$ cat src/rtl/fifo_uart_tx.sv
// UART transmitter that drains an 8-bit sync FIFO (registered read, 1-cycle latency)
// and serialises each byte as start/data/[parity]/stop on a registered tx line.
module fifo_uart_tx #(
   parameter int unsigned CLKS_PER_BIT = 16,
   parameter int unsigned PARITY_EN    = 0,
   parameter int unsigned PARITY_ODD   = 0,
   parameter int unsigned STOP_BITS    = 1
) (
   input  logic       clk,
   input  logic       rst_n,
   input  logic       enable,
   input  logic       fifo_empty,
   output logic       fifo_rd_en,
   input  logic [7:0] fifo_data,
   output logic       tx,
   output logic       busy,
   output logic       tx_done
);

   localparam int unsigned BaudW = $clog2(CLKS_PER_BIT);
   localparam logic [BaudW-1:0] BaudMax = BaudW'(CLKS_PER_BIT - 1);
   localparam logic [2:0] StopLast = 3'(STOP_BITS - 1);
   localparam logic OddInv = (PARITY_ODD != 0);

   typedef enum logic [2:0] {
      StIdle, StFetch, StLoad, StStart, StData, StParity, StStop
   } state_e;

   state_e           state_q, state_d;
   logic [BaudW-1:0] baud_q, baud_d;
   logic [2:0]       bit_q, bit_d;
   logic [7:0]       shift_q, shift_d;
   logic             parity_q, parity_d;
   logic             tx_q, tx_d;
   logic             rd_en_q, rd_en_d;
   logic             busy_q, busy_d;
   logic             done_q, done_d;
   logic             bit_end;

   always_comb begin
      state_d  = state_q;
      baud_d   = baud_q;
      bit_d    = bit_q;
      shift_d  = shift_q;
      parity_d = parity_q;
      bit_end  = (baud_q == BaudMax);

      unique case (state_q)
         StIdle: begin
            if (enable && !fifo_empty) state_d = StFetch;
         end
         StFetch: state_d = StLoad;
         StLoad: begin
            shift_d  = fifo_data;
            parity_d = (^fifo_data) ^ OddInv;
            baud_d   = '0;
            bit_d    = '0;
            state_d  = StStart;
         end
         StStart: begin
            if (bit_end) begin
               baud_d  = '0;
               state_d = StData;
            end else begin
               baud_d = baud_q + BaudW'(1);
            end
         end
         StData: begin
            if (bit_end) begin
               baud_d = '0;
               if (bit_q == 3'd7) begin
                  bit_d   = '0;
                  state_d = (PARITY_EN != 0) ? StParity : StStop;
               end else begin
                  bit_d = bit_q + 3'd1;
               end
            end else begin
               baud_d = baud_q + BaudW'(1);
            end
         end
         StParity: begin
            if (bit_end) begin
               baud_d  = '0;
               state_d = StStop;
            end else begin
               baud_d = baud_q + BaudW'(1);
            end
         end
         StStop: begin
            // bit counter is reused to count stop bits
            if (bit_end) begin
               baud_d = '0;
               if (bit_q == StopLast) begin
                  bit_d   = '0;
                  state_d = StIdle;
               end else begin
                  bit_d = bit_q + 3'd1;
               end
            end else begin
               baud_d = baud_q + BaudW'(1);
            end
         end
         default: state_d = StIdle;
      endcase

      // Outputs are decoded from next-state values so they register in step with the state.
      rd_en_d = (state_d == StFetch);
      busy_d  = (state_d != StIdle);
      done_d  = (state_d == StStop) && (baud_d == BaudMax) && (bit_d == StopLast);
      unique case (state_d)
         StStart:  tx_d = 1'b0;
         StData:   tx_d = shift_d[bit_d];
         StParity: tx_d = parity_d;
         default:  tx_d = 1'b1;
      endcase
   end

   always_ff @(posedge clk or negedge rst_n) begin
      if (!rst_n) begin
         state_q  <= StIdle;
         baud_q   <= '0;
         bit_q    <= '0;
         shift_q  <= '0;
         parity_q <= 1'b0;
         tx_q     <= 1'b1;
         rd_en_q  <= 1'b0;
         busy_q   <= 1'b0;
         done_q   <= 1'b0;
      end else begin
         state_q  <= state_d;
         baud_q   <= baud_d;
         bit_q    <= bit_d;
         shift_q  <= shift_d;
         parity_q <= parity_d;
         tx_q     <= tx_d;
         rd_en_q  <= rd_en_d;
         busy_q   <= busy_d;
         done_q   <= done_d;
      end
   end

   assign fifo_rd_en = rd_en_q;
   assign tx         = tx_q;
   assign busy       = busy_q;
   assign tx_done    = done_q;

endmodule
$ cat config.mk
export PLATFORM = ihp-sg13g2
export DESIGN_NAME = fifo_uart_tx
export DESIGN_NICKNAME = d
export VERILOG_FILES = /design/src/rtl/fifo_uart_tx.sv
export SDC_FILE = /design/constraint.sdc
export NUM_CORES = 1
export LEC_CHECK = 0
export BUFFER_PORTS_ARGS = -buffer_cell sg13g2_buf_2
export CORE_UTILIZATION = 53
export CTS_BUF_LIST = sg13g2_buf_16
export DETAILED_ROUTE_END_ITERATION = 16
export PLACE_DENSITY_LB_ADDON = 0.05
export SETUP_SLACK_MARGIN = 0.02
export SLEW_MARGIN = 20
export SYNTH_ARGS = -nofsm -noshare
export SYNTH_HDL_FRONTEND = slang
export SYNTH_SLANG_ARGS = --single-unit
export TNS_END_PERCENT = 100
$ cat constraint.sdc
create_clock -name clk -period 1.2 [get_ports clk]
set_clock_uncertainty 0.05 [all_clocks]
set_input_delay 0.24 -clock clk [delete_from_list [all_inputs] [get_ports clk]]
set_output_delay 0.24 -clock clk [all_outputs]
set_load 0.005 [all_outputs]
==> results_dict.tcl, run 1 <==
set metrics [dict create \
    status "finished with violations" \
    violations "negative setup slack" \
    synth.cell_area_um2 2770 \
    crit_path_frequent_cell "o21ai_1" \
    max_freq_mhz 764 \
    syn_to_final_growth_pct 33.0 \
    fin_ws_ns -0.109 \
    ys_types 34 \
    drt-metal2-wl_mm 2.85 \
    nets 278 \
    cp.required_ns 1.16 \
    synth_seq_cells 23 \
    drv_fanout 0 \
    grt_pass1_vias 1706 \
    taps 0 \
    n_fill_cell 217 \
    drc 0 \
    gr-usage-all-layers_pct 8.11 \
    cts_buffers 5 \
    drv_cap 0 \
    rsz0062_at_grt "yes" \
    yosysMostFrequentCell "dfrbpq_1" \
    holdWs_ns 0.236 \
    fin_crit_sh_pct 109 \
    grt_overflow 0 \
    multi_input_comb_area_um2 1490 \
    grt_start_max_net_pins 9 \
    routed-wl-metal4_um 595 \
    dieHeight_um 107 \
    stdcell_count 267 \
    min-delay-path-class "input pin to flip-flop" \
    start_util_pct 56.5 \
    viasPerCell 6.40 \
    crit_chain "buf_1 -> nor2b_1 -> nand4_1 -> a221oi_1 -> o21ai_1 -> o21ai_1 -> o21ai_1" \
    clockBufferDepth 2 \
    place_ws_ns -0.101 \
    slew_headroom_pct 90.8 \
    io_buffers 15 \
    drtIter0Drc 121 \
    antenna_found_initial 0 \
    netlist_top_cells_area "dfrbpq_1 41%, o21ai_1 5.9%, xnor2_1 4.2%" \
    cts_tree "done" \
    cp.arrival_ns 1.27 \
    ir_worst_vdd_uv 8820 \
    cpMaxStageDelayCell "nand4_1" \
    crit_path_end_kind "flip-flop" \
    register_area_um2 1140 \
    place_congestion 0.499 \
    clk_latency_ns 0.13 \
    synth.top_cell.area_share_pct 40.7 \
    syn-num-nets 193 \
    final-setup-viol-count 2 \
    die_w_um 107 \
    synth_area_leader_cell "dfrbpq_1" \
    dr.pass1.iters 4 \
    rows 18 \
    cts_sinks 23 \
    cts_hold_buf 0 \
    p_per_area_nw_per_um2 922 \
    core_area_um2 4900 \
    grt_pass1_wl_mm 10.3 \
    drt_wl_total_mm 6.28 \
    ant_nets 0 \
    drive_gt1_share_pct 19.1 \
    via_count 1710 \
    syn_area_per_cell_um2 15.3 \
    min_period_ns 1.31 \
    diodes 0 \
    crit_fanout 4 \
    wl_metal3_mm 2.82 \
    dp_hpwl_mm 4.74 \
    critPathKind "flip-flop to flip-flop" \
    yosys-top-cells-count "23 x dfrbpq_1, 18 x o21ai_1, 14 x nand2_1" \
    pin_count 16 \
    synth_cells 181 \
    cts-root-buf "buf_16" \
    synth_seq_area_share_pct 40.7 \
    hold_viol 0 \
    synth_flop_cell "dfrbpq_1" \
    tightest_slew_ns 0.231 \
    wl_per_cell_um 23.5 \
    ys_warn_count 1 \
    fin_setup_tns_ns -0.130 \
    htreeDepth 2 \
    slowest_delay_ns 0.22 \
    die-area_um2 11500 \
    p_leak_nw 104 \
    clk_pin_slew_ns 0.02 \
    critPathLaunchType "flip-flop" \
    slew_viol_final 0 \
    dp_cells 248 \
]
power by group:
part / switching (mW) / internal, mW
Clock: 0.235 / 0.614
Combinational: 0.521 / 0.493
Sequential: 0.126 / 1.40
cell families after synthesis:
| group | share of synthesized area (%) |
|---|---|
| compound gates | 15.3 |
| flops | 40.7 |
| buf+inv | 6.75 |
| simple gates | 28.6 |
| xor+xnor | 4.72 |
| mux | 3.93 |
state kept, by name (all words and copies together) (netlist names):
signal,flops
tx_done,1
fifo_rd_en,1
baud_q,4
state_q,3
tx,1
shift_q,8
parity_q,1
bit_q,3
busy,1
per-layer routing:
layer,global-route usage (%),vias up,share of wire [%]
Metal1,-,833,-
Metal2,20.0,766,45
Metal3,12.8,107,45
Metal4,0.511,4,9.5
Metal5,0,-,0.33
worst paths after layout:
kind | from | end | slack (ns) | depth (start not counted)
hold / removal | fifo_data[7] | shift_q[7]$_DFF_PN0_ | 0.24 | 3
min in group asynchronous | rst_n | bit_q[0]$_DFF_PN0_ | 0.31 | 1
setup / recovery | baud_q[3]$_DFF_PN0_ | tx$_DFF_PN1_ | -0.11 | 7
setup reg to reg | baud_q[3]$_DFF_PN0_ | tx$_DFF_PN1_ | -0.11 | 7
max in group asynchronous | rst_n | baud_q[2]$_DFF_PN0_ | 0.49 | 2
hold reg to reg | shift_q[0]$_DFF_PN0_ | shift_q[0]$_DFF_PN0_ | 0.27 | 1
cells in the final DEF, fill, tap and decap left out, types with 2 or more instances in the layout:
| cell type | instances |
|---|---|
| nand2_1 | 14 |
| buf_16 | 5 |
| buf_8 | 4 |
| or3_1 | 4 |
| or4_1 | 2 |
| inv_1 | 14 |
| buf_1 | 61 |
| and3_1 | 2 |
| and4_1 | 4 |
| and2_1 | 3 |
| nor2_1 | 10 |
| nor3_2 | 4 |
| nand3_1 | 9 |
| nor2b_1 | 4 |
| buf_2 | 20 |
| nand4_1 | 5 |
| nor3_1 | 4 |
| mux2_1 | 6 |
| a21o_1 | 2 |
| xnor2_1 | 8 |
| a22oi_1 | 4 |
| dfrbpq_2 | 6 |
| nor2_2 | 2 |
| buf_4 | 2 |
| dfrbpq_1 | 17 |
| a21oi_1 | 9 |
| o21ai_1 | 18 |
| or2_1 | 4 |
| nand2b_1 | 4 |
| and2_2 | 2 |
| a221oi_1 | 6 |
stage by stage:
stage                     total power [mW]  util, %  area (um2)
final                                 3.39     75.1        3680
after global routing                  3.55     75.1        3680
after CTS                             3.34     73.7        3610
after detailed placement              2.45     67.0        3280
after global placement                2.42     67.0        3280
after floorplan                       2.08        -        2780
worst max-delay path: cells and delay by family (launching register included):
kind	cells	cell delay, ns
AOI/OAI and AO/OA	4	0.39
buffers and inverters	1	0.11
DFF	1	0.19
and+or+nand+nor	2	0.43
what timing repair did:
item / in CTS / in global routing
pin swaps: 14 / 8
endpoints found under the setup margin: 4 / 10
resized for setup: 8 / 9
setup buffers: 7 / 6
final cells by class:
| class | count | share of cell area (%) |
|---|---|---|
| Inverter | 11 | 1.63 |
| Multi-Input combinational cell | 138 | 40.6 |
| Sequential cell | 23 | 30.9 |
| Timing Repair Buffer | 87 | 20.3 |
| Clock inverter | 3 | 0.444 |
| Clock buffer | 5 | 6.16 |
(Power assumes the default switching activity.)
==> run 2, diff against run 1 <==
--- a/config.mk
+++ b/config.mk
@@ -6,7 +6,7 @@
 export NUM_CORES = 1
 export LEC_CHECK = 0
 export BUFFER_PORTS_ARGS = -buffer_cell sg13g2_buf_2
-export CORE_UTILIZATION = 53
+export CORE_UTILIZATION = 55
 export CTS_BUF_LIST = sg13g2_buf_16
 export DETAILED_ROUTE_END_ITERATION = 16
 export PLACE_DENSITY_LB_ADDON = 0.05
==> constraint.sdc (replaced) <==
create_clock -name clk -period 1.5 [get_ports clk]
set_clock_uncertainty 0.05 [all_clocks]
set_input_delay 0.3 -clock clk [delete_from_list [all_inputs] [get_ports clk]]
set_output_delay 0.3 -clock clk [all_outputs]
set_load 0.005 [all_outputs]
==> run 2 against run 1 <==
  * Sequential share of layout area increased by 4.6 points
  * First-iteration DRC count is 7.4% higher
  * Clock-buffer cell count unchanged
  * Utilization decreased by 9.0 points
  * Hold slack better by 0.035 ns
  * Total power decreased by 26%
  * Final area fell by 14%
  * The run now ends clean
  * Combinational power shrank 41%
  * Die area fell by 2.5%
  * Flip-flop and latch count is the same
==> results_dict.tcl, run 2 (same netlist as run 1, synthesis figures left out) <==
set metrics [dict create \
    status "finished, final reports clean" \
    taps 0 \
    cp-startpoint "state_q[0]$_DFF_PN0_" \
    grt_pass1_vias 1498 \
    final_cell_mix "23 x dfrbpq_1, 19 x buf_2, 18 x o21ai_1" \
    crit_end "tx$_DFF_PN1_" \
    cts_hold_buf 0 \
    ir_worst_vdd_uv 8130 \
    wl_per_cell_um 25.7 \
    layout_commonest_cell "dfrbpq_1" \
    fin_ws_ns 0.0982 \
    final-setup-viol-count 0 \
    clockBufferDepth 2 \
    utilization_pct 66.1 \
    reg2reg_depth 7 \
    antenna_found_initial 0 \
    cts_sinks 23 \
    slew_headroom_pct 90.2 \
    core_area_um2 4800 \
    drive_gt1_share_pct 15.0 \
    dr.pass1.iters 4 \
    cpMaxStageDelayCell "nand3b_1" \
    place_area_um2 2930 \
    gr-usage-all-layers_pct 7.38 \
    design_area_um2 3180 \
    drv_fanout 0 \
    rr_endpoint "tx$_DFF_PN1_" \
    drv_cap 0 \
    min-delay-path-class "flip-flop to flip-flop" \
    via_count 1490 \
    crit_chain "nand3b_1 -> buf_1 -> o21ai_1 -> a221oi_1 -> o21ai_1 -> o21ai_1 -> o21ai_1" \
    cp.required_ns 1.45 \
    max_freq_mhz 713 \
    cts-root-buf "buf_16" \
    io_buffers 15 \
    grt_start_max_net_pins 9 \
    routed-wl-metal4_um 406 \
    drt-metal2-wl_mm 2.67 \
    regMostFlops "shift_q" \
    grt_overflow 0 \
    nets 227 \
    cp.arrival_ns 1.35 \
    crit_fanout 5 \
    min_period_ns 1.40 \
    viasPerCell 6.96 \
    place_congestion 0.497 \
    grt_pass1_wl_mm 8.92 \
    cts_buffers 5 \
    wl_metal3_mm 2.42 \
    largest_reg_flops 8 \
    ant_nets 0 \
    tightest_slew_ns 0.246 \
    r2r_slack_ns 0.1 \
    cts_tree "done" \
    die-area_um2 11200 \
    diodes 0 \
    slew_viol_final 0 \
    crit_path_end_kind "flip-flop" \
    reg_top3 "shift_q x8, baud_q x4" \
    rows 18 \
    dieHeight_um 106 \
    drc 0 \
    place_ws_ns 0.0778 \
    pin_count 16 \
    fin_total_pwr_mw 2.49 \
    die_w_um 106 \
    p_per_area_nw_per_um2 786 \
    slowest_delay_ns 0.26 \
    critPathKind "flip-flop to flip-flop" \
    holdWs_ns 0.271 \
    clk_latency_ns 0.14 \
    htreeDepth 2 \
    clk_pin_slew_ns 0.02 \
    syn_to_final_growth_pct 14.7 \
    drt_wl_total_mm 5.50 \
    crit_path_frequent_cell "o21ai_1" \
    critPathLaunchType "flip-flop" \
    hold_viol 0 \
    dp_hpwl_mm 4.24 \
    rsz0062_at_grt "yes" \
    drtIter0Drc 130 \
    p_leak_nw 116 \
    fin_crit_sh_pct 93.5 \
    regToRegStartpoint "state_q[0]$_DFF_PN0_" \
    start_util_pct 57.7 \
]
run 2: power breakdown:
group,internal [mW],switching (mW)
Clock,0.487,0.187
Sequential,1.11,0.116
Combinational,0.270,0.322
Total,1.87,0.625
run 2: repair_timing:
action,in CTS,in global routing
setup buffers,0,1
setup endpoints to repair,0,5
gates resized for setup,0,2
run 2: stage by stage:
stage	TNS, ns	cells
detailed placement	0	207
finish	0	214
floorplan	0	181
global route	-0.0173	214
CTS	0	213
global placement	0	207
run 2: worst min path at each step:
stage                               startpoint              endpoint  cells after the start
after global placement    shift_q[1]$_DFF_PN0_  shift_q[1]$_DFF_PN0_                      2
after floorplan             parity_q$_DFF_PN0_    parity_q$_DFF_PN0_                      2
after detailed placement  shift_q[1]$_DFF_PN0_  shift_q[1]$_DFF_PN0_                      2
after CTS                 shift_q[1]$_DFF_PN0_  shift_q[1]$_DFF_PN0_                      2
final                       parity_q$_DFF_PN0_    parity_q$_DFF_PN0_                      2
after global routing      shift_q[0]$_DFF_PN0_  shift_q[0]$_DFF_PN0_                      1
run 2: final cells by class:
type / instances / area [um2]
sequential: 23 / 1130
clock inverter: 1 / 5.44
clock buffer: 5 / 227
fill: 262 / 1630
timing repair buffer: 36 / 296
multi-input combinational: 138 / 1460
inverter: 11 / 59.9
run 2: critical path, delay by kind of cell, from the launching register on:
kind                   cells  cell delay [ns]
AND/OR/NAND/NOR            1             0.26
AO/OA/AOI/OAI              5             0.59
flip-flops                 1             0.21
buffers and inverters      1             0.16
run 2: layer usage:
metal   share of wire [%]  vias to the layer above  track usage, %
Metal1                  -                      732               -
Metal4                7.4                        0           0.526
Metal3                 44                       68            11.2
Metal5                  0                        -               0
Metal2                 49                      690            18.9
==> run 3, diff against run 2 <==
--- a/config.mk
+++ b/config.mk
@@ -5,6 +5,7 @@
 export SDC_FILE = /design/constraint.sdc
 export NUM_CORES = 1
 export LEC_CHECK = 0
+export ABC_AREA = 1
 export BUFFER_PORTS_ARGS = -buffer_cell sg13g2_buf_2
 export CORE_UTILIZATION = 55
 export CTS_BUF_LIST = sg13g2_buf_16
==> run 3 against run 2 <==
  * Synthesized cell count decreased by 13%
  * Cell count shrank 12%
  * Utilization up 4.7 points
  * Critical endpoint unchanged
  * Area after synthesis shrank 17%
==> results_dict.tcl, run 3 <==
set metrics [dict create \
    status "finished, final reports clean" \
    synth_seq_cells 23 \
    drt_wl_total_mm 3.83 \
    ir_worst_vdd_uv 6680 \
    wl_per_cell_um 20.4 \
    drc 0 \
    cts_tree "done" \
    cpMaxStageDelayCell "nor3_2" \
    clock_power_share_pct 42.6 \
    clk_latency_ns 0.13 \
    critPathKind "flip-flop to flip-flop" \
    fin_crit_sh_pct 89.7 \
    dr.pass1.iters 4 \
    slew_viol_final 0 \
    place_ws_ns 0.0943 \
    taps 0 \
    synth_flop_cell "dfrbpq_1" \
    final_cell_mix "27 x nand3_1, 26 x inv_1, 24 x nand2_1" \
    crit_fanout 6 \
    die_w_um 99.5 \
    syn_area_per_cell_um2 14.6 \
    rows 16 \
    rsz0062_at_grt "no" \
    max_freq_mhz 743 \
    clockBufferDepth 2 \
    cp.arrival_ns 1.30 \
    grt_pass1_wl_mm 6.26 \
    grt_pass1_vias 1067 \
    viasPerCell 5.95 \
    cts_sinks 23 \
    p_leak_nw 89.0 \
    fin_setup_tns_ns 0 \
    slew_headroom_pct 90.2 \
    netlist_top_cells_area "dfrbpq_1 49%, nand3_1 11%, nand2_1 7.6%" \
    min_period_ns 1.35 \
    reg_top3 "shift_q x8, baud_q x4" \
    drtIter0Drc 84 \
    final-setup-viol-count 0 \
    dp_hpwl_mm 2.86 \
    cts_hold_buf 0 \
    tightest_slew_ns 0.245 \
    core_area_um2 3860 \
    start_util_pct 59.3 \
    grt_start_max_net_pins 9 \
    clk_pin_slew_ns 0.02 \
    largest_reg_flops 8 \
    dieHeight_um 99.5 \
    drv_fanout 0 \
    switchingPower_mw 0.217 \
    synth.cell_area_um2 2290 \
    hold_viol 0 \
    ys_types 25 \
    syn-num-nets 169 \
    drive_gt1_share_pct 19.1 \
    place_congestion 0.475 \
    n_fill_cell 188 \
    fin_ws_ns 0.155 \
    pin_count 16 \
    power_frac_seq_pct 53.1 \
    swShare_pct 13.9 \
    synth_cells 157 \
    drv_cap 0 \
    cts_buffers 5 \
    slowest_delay_ns 0.21 \
    crit_path_frequent_cell "nand3_1" \
    diodes 0 \
    grt_overflow 0 \
    internal-power_mw 1.35 \
    p_per_area_nw_per_um2 571 \
    layout_commonest_cell "nand3_1" \
    pwr-share-comb_pct 4.2 \
    yosys-top-cells-count "27 x nand3_1, 25 x inv_1, 24 x nand2_1" \
    antenna_found_initial 0 \
    crit_path_end_kind "flip-flop" \
    die-area_um2 9900 \
    io_buffers 15 \
    regMostFlops "shift_q" \
    yosysMostFrequentCell "nand3_1" \
    min-delay-path-class "input pin to flip-flop" \
    via_count 1118 \
    synth_seq_area_share_pct 49.2 \
    syn_to_final_growth_pct 19.6 \
    cp.required_ns 1.46 \
    synth.top_cell.area_share_pct 49.2 \
    cts-root-buf "buf_16" \
    ys_warn_count 1 \
    crit_chain "nand2_2 -> nor3_2 -> buf_1 -> nand3_1 -> nand3_1 -> nand3_1 -> nor2_2 -> nand3_1 -> a21oi_1" \
    ant_nets 0 \
    critPathLaunchType "flip-flop" \
    synth_area_leader_cell "dfrbpq_1" \
    htreeDepth 2 \
    gr-usage-all-layers_pct 6.01 \
    nets 201 \
]
## run 3: changes by cell type after synthesis, moves of 5 or more
cell      change
a21oi_1       -7
a221oi_1      -6
inv_1        +14
mux2_1        -5
nand2_1      +10
nand3_1      +18
nand4_1       -5
nor2_1        -5
o21ai_1       -8
## run 3: through the flow
| step | utilization [%] | power, mW | cell area, um2 | std cells | hold WS (ns) |
|---|---|---|---|---|---|
| 3_3_place_gp | 63.9 | 0.899 | 2470 | 178 | 0.259 |
| 2_1_floorplan | - | 0.872 | 2290 | 157 | 0.222 |
| 6_report | 70.9 | 1.56 | 2740 | 188 | 0.257 |
| 3_5_place_dp | 63.9 | 0.902 | 2470 | 178 | 0.256 |
| 5_1_grt | 70.9 | 1.61 | 2740 | 188 | 0.263 |
| 4_1_cts | 69.9 | 1.57 | 2700 | 184 | 0.255 |
## run 3: worst paths after layout
path | startpoint | to | slack [ns] | cells past startpoint
worst max-delay path | baud_q[0]$_DFF_PN0_ | tx$_DFF_PN1_ | 0.15 | 9
worst max register to register | baud_q[0]$_DFF_PN0_ | tx$_DFF_PN1_ | 0.15 | 9
max in group asynchronous | rst_n | shift_q[7]$_DFF_PN0_ | 0.73 | 2
worst min register to register | shift_q[0]$_DFF_PN0_ | shift_q[0]$_DFF_PN0_ | 0.26 | 2
worst min-delay path | fifo_empty | fifo_rd_en$_DFF_PN0_ | 0.26 | 2
min in group asynchronous | rst_n | shift_q[3]$_DFF_PN0_ | 0.36 | 1
## run 3: kinds of logic (layout without fill, tap and decap cells)
group | count (synthesis) | after routing | synth area share (%)
compound gates | 14 | 14 | 5.79
xor+xnor | 7 | 7 | 4.44
flops | 23 | 23 | 49.2
simple gates | 83 | 83 | 32.3
buf+inv | 29 | 60 | 7.45
mux | 1 | 1 | 0.793
## run 3: power by group through the flow
stage	clock, mW	combinational, mW	sequential, mW
2_1_floorplan	0	0.0373	0.834
3_3_place_gp	0	0.0648	0.835
3_5_place_dp	0	0.0667	0.835
4_1_cts	0.676	0.0674	0.830
5_1_grt	0.703	0.0756	0.832
6_report	0.667	0.0661	0.831
## run 3: routing by layer
layer,routed length [um],GRT usage [%]
Metal5,0,0
Metal4,179,0
Metal3,1590,9.19
Metal2,2060,15.6
## run 3: layout make-up
cell class	count	area, um2	share of cell area, %
sequential	23	1130	41.3
multi-input combinational	105	994	36.3
clock buffer	5	227	8.29
timing repair buffer	26	218	7.96
inverter	28	161	5.90
clock inverter	1	5.44	0.199
## run 3: worst max-delay path, delay by kind of cell (launching register included)
kind | cells | cell delay [ns]
flip-flops | 1 | 0.20
AO/OA/AOI/OAI | 1 | 0.07
AND/OR/NAND/NOR | 7 | 0.75
buffers and inverters | 1 | 0.14
## run 3: timing repair
item / in CTS / in global routing
gates resized for setup: 0 / 3
setup endpoints to repair: 0 / 2
setup buffers: 0 / 4
